==> src/rtl/frm_pkg.sv <==
// Shared frame-reply types: sequencer state encoding, word geometry, word-count clamp.
// Combinational only; no latency, no backpressure.
package frm_pkg;

    localparam int WORD_BITS = 16;
    localparam int BIT_CNT_W = $clog2(WORD_BITS);
    localparam int WORDS_W   = 6;

    typedef logic [WORD_BITS-1:0] word_t;

    typedef enum logic [2:0] {
        ST_IDLE     = 3'd0,
        ST_FETCH    = 3'd1,
        ST_PREAMBLE = 3'd2,
        ST_DATA     = 3'd3,
        ST_TAIL     = 3'd4,
        ST_DONE     = 3'd5
    } rpy_state_t;

    function automatic logic [WORDS_W-1:0] clamp_words(input logic [WORDS_W-1:0] words,
                                                       input logic [WORDS_W-1:0] max_words);
        return (words > max_words) ? max_words : words;
    endfunction

endpackage

==> src/rtl/reply_sequencer_if.sv <==
// Request, reply-memory, frame-generator and reply-stream signals of the reply sequencer.
// Wiring only; the master modport is the surrounding system, the slave modport is the sequencer.
interface reply_sequencer_if #(
    parameter int ADDR_W = 6
) ();
    import frm_pkg::*;

    logic                rpy_req;
    logic                rpy_crc;
    logic [ADDR_W-1:0]   rpy_base;
    logic [WORDS_W-1:0]  rpy_words;

    logic                mem_rd;
    logic [ADDR_W-1:0]   mem_addr;
    word_t               mem_rdata;

    logic                pre_p_complete;
    logic                p_complete;
    logic                fg_complete;

    logic                reply_data;
    logic                reply_complete;
    logic                en_crc16_for_rpy;
    logic                crc_en;
    logic                busy;
    logic                done;

    modport master (
        output rpy_req, rpy_crc, rpy_base, rpy_words, mem_rdata,
               pre_p_complete, p_complete, fg_complete,
        input  mem_rd, mem_addr, reply_data, reply_complete,
               en_crc16_for_rpy, crc_en, busy, done
    );

    modport slave (
        input  rpy_req, rpy_crc, rpy_base, rpy_words, mem_rdata,
               pre_p_complete, p_complete, fg_complete,
        output mem_rd, mem_addr, reply_data, reply_complete,
               en_crc16_for_rpy, crc_en, busy, done
    );

endinterface

==> src/rtl/reply_shifter.sv <==
// 16-bit load/shift register presenting its MSB, with a count of bits shifted since the last load.
// Load/shift take effect on the next clk_frm edge; load wins over shift; no backpressure.
module reply_shifter
    import frm_pkg::*;
(
    input  logic                 clk_frm,
    input  logic                 rst_for_new_package,
    input  logic                 load_en,
    input  logic                 shift_en,
    input  word_t                load_dat,
    output logic                 msb,
    output logic [BIT_CNT_W-1:0] bit_cnt
);

    word_t sr_q;

    always_ff @(posedge clk_frm or negedge rst_for_new_package) begin
        if (!rst_for_new_package) begin
            sr_q    <= '0;
            bit_cnt <= '0;
        end else if (load_en) begin
            sr_q    <= load_dat;
            bit_cnt <= '0;
        end else if (shift_en) begin
            sr_q    <= {sr_q[WORD_BITS-2:0], 1'b0};
            bit_cnt <= bit_cnt + BIT_CNT_W'(1);
        end
    end

    assign msb = sr_q[WORD_BITS-1];

endmodule

==> src/rtl/reply_sequencer.sv <==
// Fetches reply words from memory and serialises them MSB-first into the frame generator.
// First bit on the first p_complete cycle, one bit per clk_frm; no backpressure, pacing comes from p_complete/fg_complete.
module reply_sequencer
    import frm_pkg::*;
#(
    parameter int ADDR_W    = 6,
    parameter int MAX_WORDS = 32
) (
    input  logic             clk_frm,
    input  logic             rst_for_new_package,
    reply_sequencer_if.slave bus
);

    localparam logic [WORDS_W-1:0]   MAX_WORDS_V = WORDS_W'(MAX_WORDS);
    localparam logic [BIT_CNT_W-1:0] BIT_LAST    = BIT_CNT_W'(WORD_BITS - 1);
    localparam logic [BIT_CNT_W-1:0] BIT_PREF    = BIT_CNT_W'(WORD_BITS - 2);

    rpy_state_t           state_q, state_d;
    logic                 fetch_ph_q;
    logic [ADDR_W-1:0]    addr_q;
    logic [WORDS_W-1:0]   words_rem_q;
    logic                 crc_q, zero_q, rc_q;

    logic [BIT_CNT_W-1:0] bit_cnt;
    logic                 sr_msb;

    logic accept, present, last_bit, more_words, prefetch;
    logic load_first, load_next, proto_err, zero_done, set_rc, mem_rd_c;

    assign accept     = (state_q == ST_IDLE) && bus.rpy_req;
    assign present    = ((state_q == ST_PREAMBLE) && bus.p_complete) || (state_q == ST_DATA);
    assign more_words = words_rem_q > WORDS_W'(1);
    assign last_bit   = present && (bit_cnt == BIT_LAST);
    // Next word is read two bits early so it lands exactly as the current word's last bit leaves.
    assign prefetch   = present && (bit_cnt == BIT_PREF) && more_words;
    assign load_first = (state_q == ST_FETCH) && fetch_ph_q;
    assign load_next  = last_bit && more_words;
    assign proto_err  = (state_q == ST_FETCH) && bus.p_complete;
    assign zero_done  = (state_q == ST_TAIL) && zero_q && bus.p_complete;
    assign set_rc     = (last_bit && !more_words) || proto_err || zero_done ||
                        ((state_q == ST_TAIL) && zero_q && bus.pre_p_complete);

    always_ff @(posedge clk_frm or negedge rst_for_new_package) begin
        if (!rst_for_new_package) begin
            state_q <= ST_IDLE;
        end else begin
            state_q <= state_d;
        end
    end

    always_comb begin
        state_d = state_q;
        case (state_q)
            ST_IDLE:     if (bus.rpy_req) state_d = (bus.rpy_words == '0) ? ST_TAIL : ST_FETCH;
            ST_FETCH: begin
                if (bus.p_complete)  state_d = ST_TAIL;
                else if (fetch_ph_q) state_d = ST_PREAMBLE;
            end
            ST_PREAMBLE: if (bus.p_complete) state_d = ST_DATA;
            ST_DATA:     if (last_bit && !more_words) state_d = ST_TAIL;
            ST_TAIL:     if (bus.fg_complete) state_d = ST_DONE;
            ST_DONE:     state_d = ST_IDLE;
            default:     state_d = ST_IDLE;
        endcase
    end

    always_comb begin
        mem_rd_c             = ((state_q == ST_FETCH) && !fetch_ph_q) || prefetch;
        bus.mem_rd           = mem_rd_c;
        bus.mem_addr         = addr_q;
        bus.reply_data       = ((state_q == ST_PREAMBLE) || (state_q == ST_DATA)) ? sr_msb : 1'b0;
        bus.crc_en           = present;
        bus.reply_complete   = rc_q || zero_done;
        bus.en_crc16_for_rpy = crc_q;
        bus.busy             = (state_q != ST_IDLE);
        bus.done             = (state_q == ST_DONE);
    end

    always_ff @(posedge clk_frm or negedge rst_for_new_package) begin
        if (!rst_for_new_package) begin
            fetch_ph_q  <= 1'b0;
            addr_q      <= '0;
            words_rem_q <= '0;
            crc_q       <= 1'b0;
            zero_q      <= 1'b0;
            rc_q        <= 1'b0;
        end else begin
            // FETCH spends one cycle issuing the read and one cycle loading the returned word.
            fetch_ph_q <= (state_q == ST_FETCH) && !fetch_ph_q;
            if (accept) begin
                addr_q      <= bus.rpy_base;
                words_rem_q <= clamp_words(bus.rpy_words, MAX_WORDS_V);
                crc_q       <= bus.rpy_crc;
                zero_q      <= (bus.rpy_words == '0);
            end else begin
                if (mem_rd_c)  addr_q      <= addr_q + ADDR_W'(1);
                if (load_next) words_rem_q <= words_rem_q - WORDS_W'(1);
            end
            if (set_rc) rc_q <= 1'b1;
        end
    end

    reply_shifter u_shifter (
        .clk_frm             (clk_frm),
        .rst_for_new_package (rst_for_new_package),
        .load_en             (load_first || load_next),
        .shift_en            (present && !load_next),
        .load_dat            (bus.mem_rdata),
        .msb                 (sr_msb),
        .bit_cnt             (bit_cnt)
    );

endmodule

==> src/flat_wrapper.sv <==
// flat-port wrapper written by rule: the top's interface ports become plain ports
module reply_sequencer_flat import frm_pkg::*;
#(
    parameter int ADDR_W    = 6,
    parameter int MAX_WORDS = 32
)
  (clk_frm, rst_for_new_package, bus_rpy_req, bus_rpy_crc, bus_rpy_base, bus_rpy_words, bus_mem_rdata, bus_pre_p_complete, bus_p_complete, bus_fg_complete, bus_mem_rd, bus_mem_addr, bus_reply_data, bus_reply_complete, bus_en_crc16_for_rpy, bus_crc_en, bus_busy, bus_done);
  reply_sequencer_if #(.ADDR_W(ADDR_W)) bus_i ();
  input  logic clk_frm;
  input  logic rst_for_new_package;
  input wire logic [$bits(bus_i.rpy_req)-1:0] bus_rpy_req;
  input wire logic [$bits(bus_i.rpy_crc)-1:0] bus_rpy_crc;
  input wire logic [$bits(bus_i.rpy_base)-1:0] bus_rpy_base;
  input wire logic [$bits(bus_i.rpy_words)-1:0] bus_rpy_words;
  input wire logic [$bits(bus_i.mem_rdata)-1:0] bus_mem_rdata;
  input wire logic [$bits(bus_i.pre_p_complete)-1:0] bus_pre_p_complete;
  input wire logic [$bits(bus_i.p_complete)-1:0] bus_p_complete;
  input wire logic [$bits(bus_i.fg_complete)-1:0] bus_fg_complete;
  output wire logic [$bits(bus_i.mem_rd)-1:0] bus_mem_rd;
  output wire logic [$bits(bus_i.mem_addr)-1:0] bus_mem_addr;
  output wire logic [$bits(bus_i.reply_data)-1:0] bus_reply_data;
  output wire logic [$bits(bus_i.reply_complete)-1:0] bus_reply_complete;
  output wire logic [$bits(bus_i.en_crc16_for_rpy)-1:0] bus_en_crc16_for_rpy;
  output wire logic [$bits(bus_i.crc_en)-1:0] bus_crc_en;
  output wire logic [$bits(bus_i.busy)-1:0] bus_busy;
  output wire logic [$bits(bus_i.done)-1:0] bus_done;
  assign bus_i.rpy_req = bus_rpy_req;
  assign bus_i.rpy_crc = bus_rpy_crc;
  assign bus_i.rpy_base = bus_rpy_base;
  assign bus_i.rpy_words = bus_rpy_words;
  assign bus_i.mem_rdata = bus_mem_rdata;
  assign bus_i.pre_p_complete = bus_pre_p_complete;
  assign bus_i.p_complete = bus_p_complete;
  assign bus_i.fg_complete = bus_fg_complete;
  assign bus_mem_rd = bus_i.mem_rd;
  assign bus_mem_addr = bus_i.mem_addr;
  assign bus_reply_data = bus_i.reply_data;
  assign bus_reply_complete = bus_i.reply_complete;
  assign bus_en_crc16_for_rpy = bus_i.en_crc16_for_rpy;
  assign bus_crc_en = bus_i.crc_en;
  assign bus_busy = bus_i.busy;
  assign bus_done = bus_i.done;
  reply_sequencer #(.ADDR_W(ADDR_W), .MAX_WORDS(MAX_WORDS)) u_core (.clk_frm(clk_frm), .rst_for_new_package(rst_for_new_package), .bus(bus_i));
endmodule
==> config.mk <==
export PLATFORM = asap7
export DESIGN_NAME = reply_sequencer_flat
export DESIGN_NICKNAME = d
export VERILOG_FILES = /design/src/rtl/frm_pkg.sv /design/src/rtl/reply_sequencer_if.sv /design/src/rtl/reply_shifter.sv /design/src/rtl/reply_sequencer.sv /design/src/flat_wrapper.sv
export SDC_FILE = /design/constraint.sdc
export NUM_CORES = 1
export LEC_CHECK = 0
export CAP_MARGIN = 20
export CORE_MARGIN = 1.2
export CORE_UTILIZATION = 30
export CORNER = TC
export CTS_CLUSTER_SIZE = 14
export DETAILED_ROUTE_END_ITERATION = 12
export DONT_BUFFER_PORTS = 1
export PLACE_DENSITY = 0.51
export SYNTH_ARGS = -nofsm -noshare
export SYNTH_HDL_FRONTEND = slang
export SYNTH_SLANG_ARGS = --single-unit
==> constraint.sdc <==
# times in ps, capacitances in fF
create_clock -name clk_frm -period 242 [get_ports clk_frm]
set_input_delay 48.4 -clock clk_frm [delete_from_list [all_inputs] [get_ports clk_frm]]
set_output_delay 48.4 -clock clk_frm [all_outputs]
set_load 0.5 [all_outputs]
Word-level counts from Yosys, hierarchy flattened
Cells that the tools add are included.
- register bits: 39
- bits of input ports: 35
- output and inout port bits: 13
- logic and storage cells: 76
- add/sub/neg operators: 3
- magnitude comparators: 2
- eq/ne operators: 12
- multiplexer cells: 18
- reductions and logical operators: 32
- operator list (cell ; number):
    2-to-1 mux 16 bit ; 2
    2-to-1 mux 6 bit ; 5
    2-to-1 mux 3 bit ; 7
    case mux 3 bit (5 select lines) ; 1
    logical AND 1 bit ; 14
    == test 4 bit, second input constant ; 2
    logical OR 1 bit ; 8
    2-to-1 mux 4 bit ; 2
    != test 2 bit, second input constant ; 4
    adder 6 x 1 -> 6 bit, second input constant ; 1
    == test 3 x 2 -> 1 bit, second input constant ; 2
    == test 3 bit, second input constant ; 2
    > comparator 6 x 1 -> 1 bit, second input constant ; 1
    > comparator 6 bit, second input constant ; 1
    zero test 6 bit ; 1
    nonzero test 2 bit ; 3
    subtractor 6 x 1 -> 6 bit, second input constant ; 1
    AND reduction 5 bit ; 1
    adder 4 x 1 -> 4 bit, second input constant ; 1
    == test 3 x 1 -> 1 bit, second input constant ; 1
    zero test 1 bit ; 3
    zero test 3 bit ; 1
    != test 3 x 2 -> 1 bit, second input constant ; 1
    nonzero test 3 bit ; 1
    2-to-1 mux 1 bit ; 1

Longest topological paths before layout
Gate-level depths: netlist of the first run.
- word-level depth: 9
- gate-level depth with buffers: 8
- gate-level depth less buffers: 6

Modules after synthesis
A second synthesis of the first run with hierarchy kept.
- cells, all modules: 259
- area total of the unflattened synthesis: 36.260 um^2
- modules (own cells, without submodules) (module ; instances ; cells an instance ; area an instance (um^2) ; seq. area each (um^2)):
    reply_sequencer ; 1 ; 151 ; 20.660 ; 7.203
    reply_shifter ; 1 ; 108 ; 15.601 ; 7.582

Worst setup path before layout of the first run
No wires, ideal clock.
- kind: reg2reg
- start: reg u_core.state_q[2]
- end: reg u_core.addr_q[5] (netlist: u_core.bus.mem_addr[5])
- library setup time: 27.6 ps
- data arrival time: 239.9 ps
- required time: 214.4 ps
- slack: -25.6 ps
- stages on the path, launching flop included: 8
- path buffers: 3
- period minus slack after synthesis: 267.6 ps
- path through: DFFASRHQNx1 -> BUFx3 -> AND3x1 -> BUFx2 -> NAND2x1 -> BUFx3 -> AND2x2 -> AOI221x1
- longest elaborated chain between the ends: 7
- elaborated cells on any way between the ends: 13
- classes of those cells: eq/ne (3); mux (1); reduce/logical (9)
- RTL lines (item ; line ; RTL):
    start: declaration ; reply_sequencer.sv:18 ; rpy_state_t state_q, state_d;
    start signal: assignment ; reply_sequencer.sv:47 ; state_q <= state_d;
    == test 3 x 2 -> 1 bit ; reply_sequencer.sv:31 ; assign present = ((state_q == ST_PREAMBLE) && bus.p_complete) || (state_q == ST_DATA);
    logical AND 1 bit ; reply_sequencer.sv:31 ;
    logical OR 1 bit ; reply_sequencer.sv:31 ;
    logical AND 1 bit (2 in series) ; reply_sequencer.sv:35 ; assign prefetch = present && (bit_cnt == BIT_PREF) && more_words;
    logical OR 1 bit ; reply_sequencer.sv:68 ; mem_rd_c = ((state_q == ST_FETCH) && !fetch_ph_q) || prefetch;
    nonzero test 2 bit (no source line) ; n/a ;
    end signal: assignment ; reply_sequencer.sv:91 ; addr_q <= bus.rpy_base;
    end signal: assignment ; reply_sequencer.sv:96 ; if (mem_rd_c) addr_q <= addr_q + ADDR_W'(1);
    end: declaration ; reply_sequencer.sv:20 ; logic [ADDR_W-1:0] addr_q;
Several ways; a longest one is shown, not always the timed one.
A chain may end at the register's enable or synchronous reset.

Worst setup path in the final report of the first run
- start: reg u_core.u_shifter.bit_cnt[0]
- end: out bus_mem_rd
- longest elaborated chain between the ends: 4
- RTL lines (item ; line ; RTL):
    start: declaration ; reply_shifter.sv:12 ; output logic [BIT_CNT_W-1:0] bit_cnt
    start signal: assignment ; reply_shifter.sv:26 ; bit_cnt <= bit_cnt + BIT_CNT_W'(1);
    == test 4 bit ; reply_sequencer.sv:35 ;
    logical AND 1 bit (2 in series) ; reply_sequencer.sv:35 ;
    logical OR 1 bit ; reply_sequencer.sv:68 ;
    end: declaration ; flat_wrapper.sv:19 ; output wire logic [$bits(bus_i.mem_rd)-1:0] bus_mem_rd;
No other way between the ends.

==> impl_metrics.csv, run 1 <==
group,metric,value,unit
logic_synthesis,yosys.area.top_type,"DFFASRHQNx1",
power,ir_worst_vdd,7.78,mV
sta,min_period,290,ps
logic_synthesis,synth_comb_area_leader,"simple AND/OR/NAND/NOR gates",
run_status,violations,"negative setup slack",
cells_and_area,layout-area-overhead-vs-synth,35.8,%
grt,grt_pass1_vias,2551,
floorplan,start_util,30.8,%
power,fin_total_pwr,1.28,mW
placed_design,dp_cells,381,
logic_synthesis,synth_cells,246,
route,highest-signal-layer,"M5",
setup_path,crit_fanout,3,
cells_and_area,layout-drive-gt1-share,40.1,%
cells_and_area,layout_commonest_cell,"BUFx3",
route,m2Wirelength,320,um
setup_path,cpMaxStageDelayCell,"DFFASRHQNx1",
placed_design,io_buffers,0,
route,num_vias,2775,
setup_path,path_cells,"INVx2, OR4x1, OA33x2, INVx4, BUFx6f",
logic_synthesis,ys_top_cells_by_area,"DFFASRHQNx1, OA211x2, NAND2x1",
sta,max_freq,3.45,GHz
logic_synthesis,synthDistinctLibCells,38,
clock_network,cts_num_sinks,39,
placed_design,gp_congestion,0.541,
run,cap_violations,0,
sta,rsz0062_at_grt,"yes",
worst_hold_path,hold_class,"primary input to flip-flop",
logic_synthesis,synth_top_area_share,42.9,%
clock_network,insertion_delay,56,ps
cells_and_area,layout_common_cells,"BUFx3, DFFASRHQNx1, TIEHIx1, INVx1, BUFx6f",
sta,fin_skew,3.74,ps
setup_path,crit_arrival,242,ps
logic_synthesis,synth-compound-area-share,22.5,%
floorplan,die_h,13.1,um
route,drt_iter0_drc,64,
cells_and_area,instances_no_fill,432,
route,ant_nets,0,
power,p_per_area,27400,nW/um^2
cells_and_area,utilization,41.8,%
cells_and_area,nets,390,
floorplan,dieArea,172,um^2
route,wl_per_cell,1.95,um
setup_path,critPathRequiredTime,194,ps
run_status,status,"complete, but fails checks",
grt,track_usage,5.70,%
sta,hold_viol_final,0,
route,wl_m4,83,um
floorplan,rows,39,
logic_synthesis,yosysSeqAreaShare,42.9,%
grt,grt_max_degree,40,
sta,setup_viol,43,
clock_network,cts_made_buffers,5,
clock_network,cts_htree_levels,2,
route,drc,0,
logic_synthesis,syn_area_per_cell,0.140,um^2
logic_synthesis,synthXorXnorAreaFrac,1.40,%
logic_synthesis,synthSimpleGateAreaFrac,24.0,%
clock_network,clk_pin_slew_worst_paths,24,ps
setup_path,end_kind,"output pin",
floorplan,die_x,13.1,um
sta,slew_violations,0,
grt,gr-total-overflow,0,
logic_synthesis,synth_fa_ha_area_share,0,%
floorplan,core_region_area,112,um^2
setup_path,worst-setup-path-type,"flip-flop to output pin",
sta,worst_pin_slew,182,ps
power,p_leak,37.7,nW
sta,slew_headroom,43.2,%
logic_synthesis,yosysWarnings,1,
logic_synthesis,ys_ff_latch,39,
sta,period_share,120,%
clock_network,clockBufferDepth,2,
route,vias_per_cell,6.42,
setup_path,startpoint_type,"flip-flop",
logic_synthesis,syn_area,34.5,um^2
sta,fin_ws,-48.0,ps
placed_design,hpwlAfterDp,548,um
route,wirelength,843,um
route,drtPass1Iterations,2,
clock_network,cts_tree,"done",
route,dr_wl_m3,406,um
floorplan,ios,48,
setup_path,slowest_delay,65,ps
grt,grt_pass1_wl,1290,um
cells_and_area,n_antenna_cell,0,
clock_network,cts_root_buf,"BUFx4",
[per-stage QoR]
stage | worst slack, ps | setup TNS, ps | hold WS (ps) | instance area, um^2
floorplan | -18.5 | -289 | 27.2 | 36.3
global placement | -17.9 | -406 | 28.0 | 40.3
detailed placement | -19.6 | -430 | 28.1 | 40.3
CTS | -50.6 | -810 | 3.79 | 45.1
global route | -56.2 | -1502 | 1.07 | 46.8
finish | -48.0 | -1211 | 4.28 | 46.8
[synth_stat cells, drive strengths merged]
cell type  instances
AOI221             2
OA211             19
XNOR2              3
BUF               12
NOR3               2
AND3              15
OR2                2
OA31               2
AND5               1
OAI22              1
AOI21              1
AND2              11
OA33               1
AO221              2
TIEHI              1
INV               39
OR4                4
AO31               1
AO22               1
OR3               20
NOR2               6
AO21              14
AO32               5
AO211              1
DFFASRHQN         39
NAND2             22
AOI211             3
OA21               6
OAI21              4
AND4               6
[cell type report]
type                    count  area (um^2)
fillers                   547         65.2
clock buffers               5        0.510
repair buffers             73         7.96
flip-flops and latches     39         14.8
tie cells                  39         1.71
well taps                  78         2.27
clock inverters             1       0.0875
inverters                  39         1.97
multi-input cells         158         17.5
[logic make-up after synthesis]
kind of cell,after synthesis
XOR/XNOR,3
AO/OA/AOI/OAI,63
AND/OR/NAND/NOR,89
buffers and inverters,51
flip-flops,39
other,1
[critical path: cells and delay by family, from the launching register on]
| kind | cells | cell delay, ps |
|---|---|---|
| flops | 1 | 65 |
| compound gates | 1 | 45 |
| buf+inv | 3 | 40 |
| simple gates | 1 | 34 |
[power breakdown]
group	internal [mW]	switching, mW	leakage, nW
Combinational	0.467	0.340	30.1
Sequential	0.310	0.0649	6.90
Clock	0.0397	0.0616	0.699
[sequential cells by signal (all words and copies together) (netlist names)]
name and count:
u_core.u_shifter.bit_cnt 4, u_core.state_q 3, u_core.u_shifter.sr_q 16, u_core.zero_q 1
u_core.bus.mem_addr 6, u_core.rc_q 1, u_core.words_rem_q 6, u_core.fetch_ph_q 1
u_core.bus.en_crc16_for_rpy 1
[layer usage]
| metal | vias to the layer above | global-route usage, % |
|---|---|---|
| M1 | 1039 | - |
| M2 | 1554 | 12.6 |
| M3 | 155 | 11.1 |
| M4 | 27 | 2.54 |
| M5 | 0 | 1.67 |
| M6 | 0 | 0 |
| M7 | - | 0 |
[timing repair]
action,4_1_cts,5_1_grt
hold buffers,6,0
setup endpoints to repair,38,44
hold endpoints to repair,43,0
gates cloned,5,0
setup buffers,24,12
gates resized for setup,28,21
pin swaps,48,19
[final timing paths]
check                                            endpoint                        start  depth (start not counted)  slack [ps]
worst max-delay path                           bus_mem_rd  u_core.u_shifter.bit_cnt[0]                          5         -48
worst min-delay path             u_core.u_shifter.sr_q[8]             bus_mem_rdata[8]                          1           4
worst max register to register  u_core.u_shifter.sr_q[13]            u_core.state_q[1]                          8         -41
worst min register to register   u_core.u_shifter.sr_q[0]     u_core.u_shifter.sr_q[0]                          2          70
max in group asynchronous               u_core.state_q[2]          rst_for_new_package                          1         180
min in group asynchronous       u_core.u_shifter.sr_q[10]          rst_for_new_package                          1          20
(Power assumes the default switching activity.)
==> run 2: changes to the inputs <==
SETUP_SLACK_MARGIN = 20.0   (was default)
SYNTH_HIERARCHICAL = 1   (was default)
SYNTH_MINIMUM_KEEP_SIZE = 0   (was default)
==> run 2 against run 1 <==
  * The flow still finishes with violations (negative setup slack)
  * Fmax is 2.6% lower
  * Register-to-register slack worse by 12 ps
  * Via count up 2.0%
  * Die area increased by 4.2%
  * Clock-buffer cell count up 3
  * Clock power is 25% higher
  * Global-route usage barely moved
  * Final cell count up 4.4%
  * Total power increased by 11%
  * Cell area is 7.0% higher
  * Routed wire length grew 0.95%
  * Highest routed layer unchanged
==> impl_metrics.csv, run 2 <==
group,metric,value,unit
cells_and_area,largest_reg_flops,16,
logic_synthesis,synthDistinctLibCells,35,
logic_synthesis,syn_area_per_cell,0.140,um^2
cells_and_area,layout-drive-gt1-share,49.9,%
sta,max_freq,3.36,GHz
placed_design,gp_congestion,0.534,
route,drt_iter0_drc,65,
worst_hold_path,min_from,"bus_rpy_base[5]",
sta,fin_ws,-55.7,ps
logic_synthesis,ys_ff_latch,39,
route,wirelength,851,um
cells_and_area,utilization,42.5,%
floorplan,die_x,13.4,um
run_status,status,"complete, but fails checks",
route,drc,0,
cells_and_area,n_antenna_cell,0,
grt,grt_pass1_vias,2673,
clock_network,cts_tree,"done",
setup_path,crit_path_start,"u_core/state_q[1]",
sta,fin_skew,3.38,ps
clock_network,cts_num_sinks,39,
power,switching_share,35.9,%
floorplan,rows,40,
power,combPwrFrac,63.8,%
clock_network,cts_root_buf,"BUFx4",
cells_and_area,layout_common_cells,"DFFASRHQNx1, TIEHIx1, INVx1, BUFx3, BUFx6f",
placed_design,hpwlAfterDp,579,um
floorplan,start_util,30.8,%
route,ant_nets,0,
power,p_leak,41.6,nW
setup_path,worst-setup-path-type,"flip-flop to output pin",
run_status,violations,"negative setup slack",
clock_network,cts_made_buffers,5,
floorplan,die_h,13.4,um
logic_synthesis,syn_area,36.3,um^2
logic_synthesis,synth_top_area_share,40.8,%
sta,period_share,123,%
logic_synthesis,ys.flop_type,"DFFASRHQNx1",
floorplan,dieArea,179,um^2
sta,hold_viol_final,0,
floorplan,ios,48,
logic_synthesis,synth_cells,259,
setup_path,crit_arrival,249,ps
logic_synthesis,yosysWarnings,34,
power,power.clock.fraction,8.8,%
floorplan,core_region_area,118,um^2
logic_synthesis,ys_top_cells_by_area,"DFFASRHQNx1, NAND2x1, OA211x2",
grt,grt_max_degree,40,
placed_design,dp_slack,-41.0,ps
setup_path,end_kind,"output pin",
power,ir_worst_vdd,9.83,mV
sta,worst_pin_slew,175,ps
logic_synthesis,yosysSeqAreaShare,40.8,%
cells_and_area,top_register,"u_core/u_shifter/sr_q",
logic_synthesis,async_flop_share,100,%
setup_path,crit_fanout,4,
route,vias_per_cell,6.27,
sta,min_period,298,ps
route,dr_wl_m3,407,um
grt,gr-total-overflow,0,
clock_network,clk_pin_slew_worst_paths,23,ps
clock_network,clockBufferDepth,2,
sta,setup_viol,43,
sta,slew_headroom,45.4,%
placed_design,io_buffers,0,
route,m2Wirelength,342,um
setup_path,startpoint_type,"flip-flop",
route,num_vias,2830,
setup_path,critPathRequiredTime,194,ps
cells_and_area,layout-area-overhead-vs-synth,38.2,%
grt,track_usage,5.70,%
route,wl_per_cell,1.89,um
worst_hold_path,hold_class,"primary input to flip-flop",
grt,grt_pass1_wl,1330,um
route,drtPass1Iterations,4,
sta,rsz0062_at_grt,"yes",
logic_synthesis,synth_commonest_cells,"DFFASRHQNx1, INVx1, NAND2x1",
power,p_int,0.916,mW
sta,slew_violations,0,
run,cap_violations,0,
power,fin_total_pwr,1.43,mW
power,p_per_area,28500,nW/um^2
power,p_sw,0.514,mW
route,wl_m4,79,um
cells_and_area,nets,405,
setup_path,reg2reg_from,"u_core/state_q[1]",
clock_network,cts_htree_levels,2,
clock_network,insertion_delay,56,ps
power,p_seq_share,27.3,%
logic_synthesis,yosys.area.top_type,"DFFASRHQNx1",
[run 2: critical path, stage by stage, from the launching register on]
cell	delay, ps
DFFASRHQNx1	74
BUFx3	30
AND4x2	39
AO31x2	30
BUFx3	20
[run 2: logic make-up (layout without fill, tap and decap cells)]
family / count (synthesis) / after routing / share of synthesized area (%)
AND/OR/NAND/NOR: 85 / 85 / 22.7
flip-flops: 39 / 39 / 40.8
XOR/XNOR: 6 / 6 / 2.65
buffers and inverters: 57 / 132 / 10.9
other: 2 / 39 / 0.241
AO/OA/AOI/OAI: 70 / 70 / 22.7
[run 2: what timing repair did]
item                                    in CTS  in global routing
gates cloned                                 4                  1
endpoints found under the hold margin       56                  0
endpoints found under the setup margin      43                 44
hold buffers                                18                  0
resized for setup                           54                 19
pin swaps                                   33                 26
setup buffers                               15                  7
[run 2: path summary, 6_finish.rpt]
check	to	slack (ps)	cells after the start
min in group asynchronous	u_core/u_shifter/sr_q[7]	23	1
max in group asynchronous	u_core/words_rem_q[4]	184	1
worst min register to register	u_core/bus.en_crc16_for_rpy	70	2
worst min-delay path	u_core/bus.mem_addr[5]	3	1
worst max-delay path	bus_mem_rd	-56	4
worst max register to register	u_core/u_shifter/sr_q[12]	-53	9
[run 2: layout make-up]
| cell class | count | area (um^2) |
|---|---|---|
| fillers | 594 | 67.7 |
| multi-input cells | 161 | 19.1 |
| flip-flops and latches | 39 | 14.8 |
| repair buffers | 82 | 9.27 |
| well taps | 80 | 2.33 |
| inverters | 42 | 2.11 |
| tie cells | 39 | 1.71 |
| clock buffers | 8 | 0.860 |
[run 2: power groups by stage]
stage,registers [mW],logic (mW),clock network [mW]
2_1_floorplan,0.386,0.587,0
6_report,0.391,0.913,0.126
4_1_cts,0.384,0.860,0.129
3_5_place_dp,0.384,0.700,0
5_1_grt,0.397,0.953,0.133
3_3_place_gp,0.385,0.694,0
[run 2: stage by stage]
step	std cells	hold WS [ps]	area, um^2	setup TNS [ps]
floorplan	296	27.2	38.1	-1313
global placement	398	28.3	42.0	-999
detailed placement	398	28.3	42.0	-1027
CTS	443	2.37	48.6	-1673
global route	451	0.315	50.1	-1998
finish	451	3.48	50.1	-1689
[run 2: per-layer routing]
metal,GRT usage (%),part of all wire (%),vias up
M6,0,0,0
M3,10.9,48,138
M1,-,-,1069
M2,13.4,40,1597
M5,1.16,2.7,0
M7,0,0,-
M4,2.32,9.3,26
==> run 3: changes to the inputs <==
--- a/config.mk
+++ b/config.mk
@@ -13,4 +13,5 @@
 export DETAILED_ROUTE_END_ITERATION = 12
 export DONT_BUFFER_PORTS = 1
+export HOLD_SLACK_MARGIN = 12.0
 export PLACE_DENSITY = 0.51
 export SETUP_SLACK_MARGIN = 20.0
--- a/constraint.sdc
+++ b/constraint.sdc
@@ -3,3 +3,3 @@
 set_input_delay 48.4 -clock clk_frm [delete_from_list [all_inputs] [get_ports clk_frm]]
 set_output_delay 48.4 -clock clk_frm [all_outputs]
-set_load 0.5 [all_outputs]
+set_load 1 [all_outputs]
==> run 3 against run 2 <==
  * The flow still finishes with violations (negative setup slack)
  * Routed wire length increased by 1.9%
  * Cell area increased by 2.5%
  * Total power decreased by 0.97%
==> impl_metrics.csv, run 3 (same netlist as run 2, synthesis figures left out) <==
group,metric,value,unit
run_status,status,"complete, but fails checks",
run_status,violations,"negative setup slack",
floorplan,die_h,13.4,um
cells_and_area,largest_reg_flops,16,
grt,grt_pass1_wl,1380,um
route,wirelength,867,um
floorplan,start_util,30.8,%
route,wl_per_cell,1.82,um
cells_and_area,layout_common_cells,"BUFx2, DFFASRHQNx1, TIEHIx1, INVx1, BUFx3",
clock_network,cts_root_buf,"BUFx4",
placed_design,hpwlAfterDp,579,um
clock_network,clk_pin_slew_worst_paths,24,ps
power,p_per_area,27600,nW/um^2
sta,min_period,299,ps
floorplan,die_x,13.4,um
sta,slew_violations,0,
route,drtPass1Iterations,4,
route,drt_iter0_drc,79,
cells_and_area,layout-drive-gt1-share,51.8,%
cells_and_area,utilization,43.6,%
floorplan,rows,40,
grt,grt_pass1_vias,2826,
placed_design,io_buffers,0,
cells_and_area,layout-area-overhead-vs-synth,41.7,%
floorplan,dieArea,179,um^2
route,drc,0,
route,num_vias,2896,
sta,fin_ws,-56.9,ps
power,p_leak,42.4,nW
sta,period_share,124,%
placed_design,dp_slack,-41.0,ps
setup_path,crit_fanout,2,
sta,rsz0062_at_grt,"yes",
clock_network,cts_htree_levels,2,
clock_network,cts_num_sinks,39,
clock_network,cts_tree,"done",
clock_network,insertion_delay,56,ps
sta,slew_headroom,45.6,%
sta,fin_setup_tns,-1662,ps
cells_and_area,top_register,"u_core/u_shifter/sr_q",
run,cap_violations,0,
power,ir_worst_vdd,9.75,mV
setup_path,startpoint_type,"flip-flop",
worst_hold_path,worstHoldPathCells,2,
worst_hold_path,hold_class,"primary input to flip-flop",
setup_path,crit_arrival,251,ps
floorplan,core_region_area,118,um^2
sta,hold_viol_final,0,
placed_design,gp_congestion,0.534,
grt,grt_max_degree,40,
route,ant_nets,0,
cells_and_area,nets,430,
sta,max_freq,3.35,GHz
grt,gr-total-overflow,0,
sta,worst_pin_slew,174,ps
route,vias_per_cell,6.08,
setup_path,r2r_cells,9,
cells_and_area,n_antenna_cell,0,
clock_network,clockBufferDepth,2,
setup_path,critPathRequiredTime,194,ps
grt,track_usage,5.90,%
sta,fin_skew,3.92,ps
setup_path,end_kind,"output pin",
power,fin_total_pwr,1.42,mW
cells_and_area,layout_commonest_cell,"BUFx2",
floorplan,ios,48,
sta,setup_viol,42,
setup_path,worst-setup-path-type,"flip-flop to output pin",
clock_network,cts_made_buffers,5,
-- run 3: final cells by class --
class / instances / area (um^2)
inverter: 42 / 2.08
tie: 39 / 1.71
clock buffer: 8 / 0.860
timing repair buffer: 106 / 10.9
multi-input combinational: 161 / 18.7
fill: 611 / 66.4
timing repair inverter: 1 / 0.0583
sequential: 39 / 14.8
tap: 80 / 2.33
-- run 3: final timing paths --
| kind | end | slack [ps] | start |
|---|---|---|---|
| max | bus_mem_rd | -57 | u_core/state_q[0] |
| min | u_core/zero_q | 13 | bus_rpy_words[1] |
| max reg2reg | u_core/u_shifter/bit_cnt[3] | -54 | u_core/state_q[0] |
| min reg2reg | u_core/u_shifter/bit_cnt[3] | 73 | u_core/u_shifter/bit_cnt[3] |
| max in group asynchronous | u_core/words_rem_q[4] | 185 | rst_for_new_package |
| min in group asynchronous | u_core/u_shifter/sr_q[15] | 22 | rst_for_new_package |
-- run 3: critical path, stage by stage, from the launching register on --
cell	delay, ps
DFFASRHQNx1	77
INVx5	13
BUFx6f	17
AND4x2	35
AO31x2	30
BUFx3	20
-- run 3: routing by layer --
layer / wire [um] / GRT usage [%] / vias to the layer above / share of wire, %
M1: - / - / 1120 / -
M2: 358 / 13.7 / 1619 / 41
M3: 413 / 11.6 / 132 / 48
M4: 73 / 2.23 / 25 / 8.4
M5: 22 / 1.16 / 0 / 2.5
M6: 0 / 0 / 0 / 0
M7: 0 / 0 / - / 0
-- run 3: what timing repair did --
item / CTS / global route
cloned: 5 / 1
pin swaps: 28 / 14
hold endpoints to repair: 68 / 3
endpoints found under the setup margin: 43 / 44
resized for setup: 48 / 13
setup buffers: 16 / 4
hold buffers: 41 / 3
-- run 3: power breakdown --
part | switching, mW | leakage [nW] | total, mW | internal [mW]
clock network | 0.0638 | 1.04 | 0.127 | 0.0628
registers | 0.0733 | 6.76 | 0.389 | 0.316
logic | 0.375 | 34.6 | 0.900 | 0.525
total | 0.512 | 42.4 | 1.42 | 0.904
-- run 3: through the flow --
| step | cells | hold slack [ps] | cell area (um^2) |
|---|---|---|---|
| after floorplan | 296 | 27.2 | 38.1 |
| after global placement | 398 | 28.3 | 42.0 |
| after detailed placement | 398 | 28.3 | 42.0 |
| after CTS | 468 | 12.1 | 50.1 |
| after global routing | 476 | 12.9 | 51.4 |
| final | 476 | 12.9 | 51.4 |
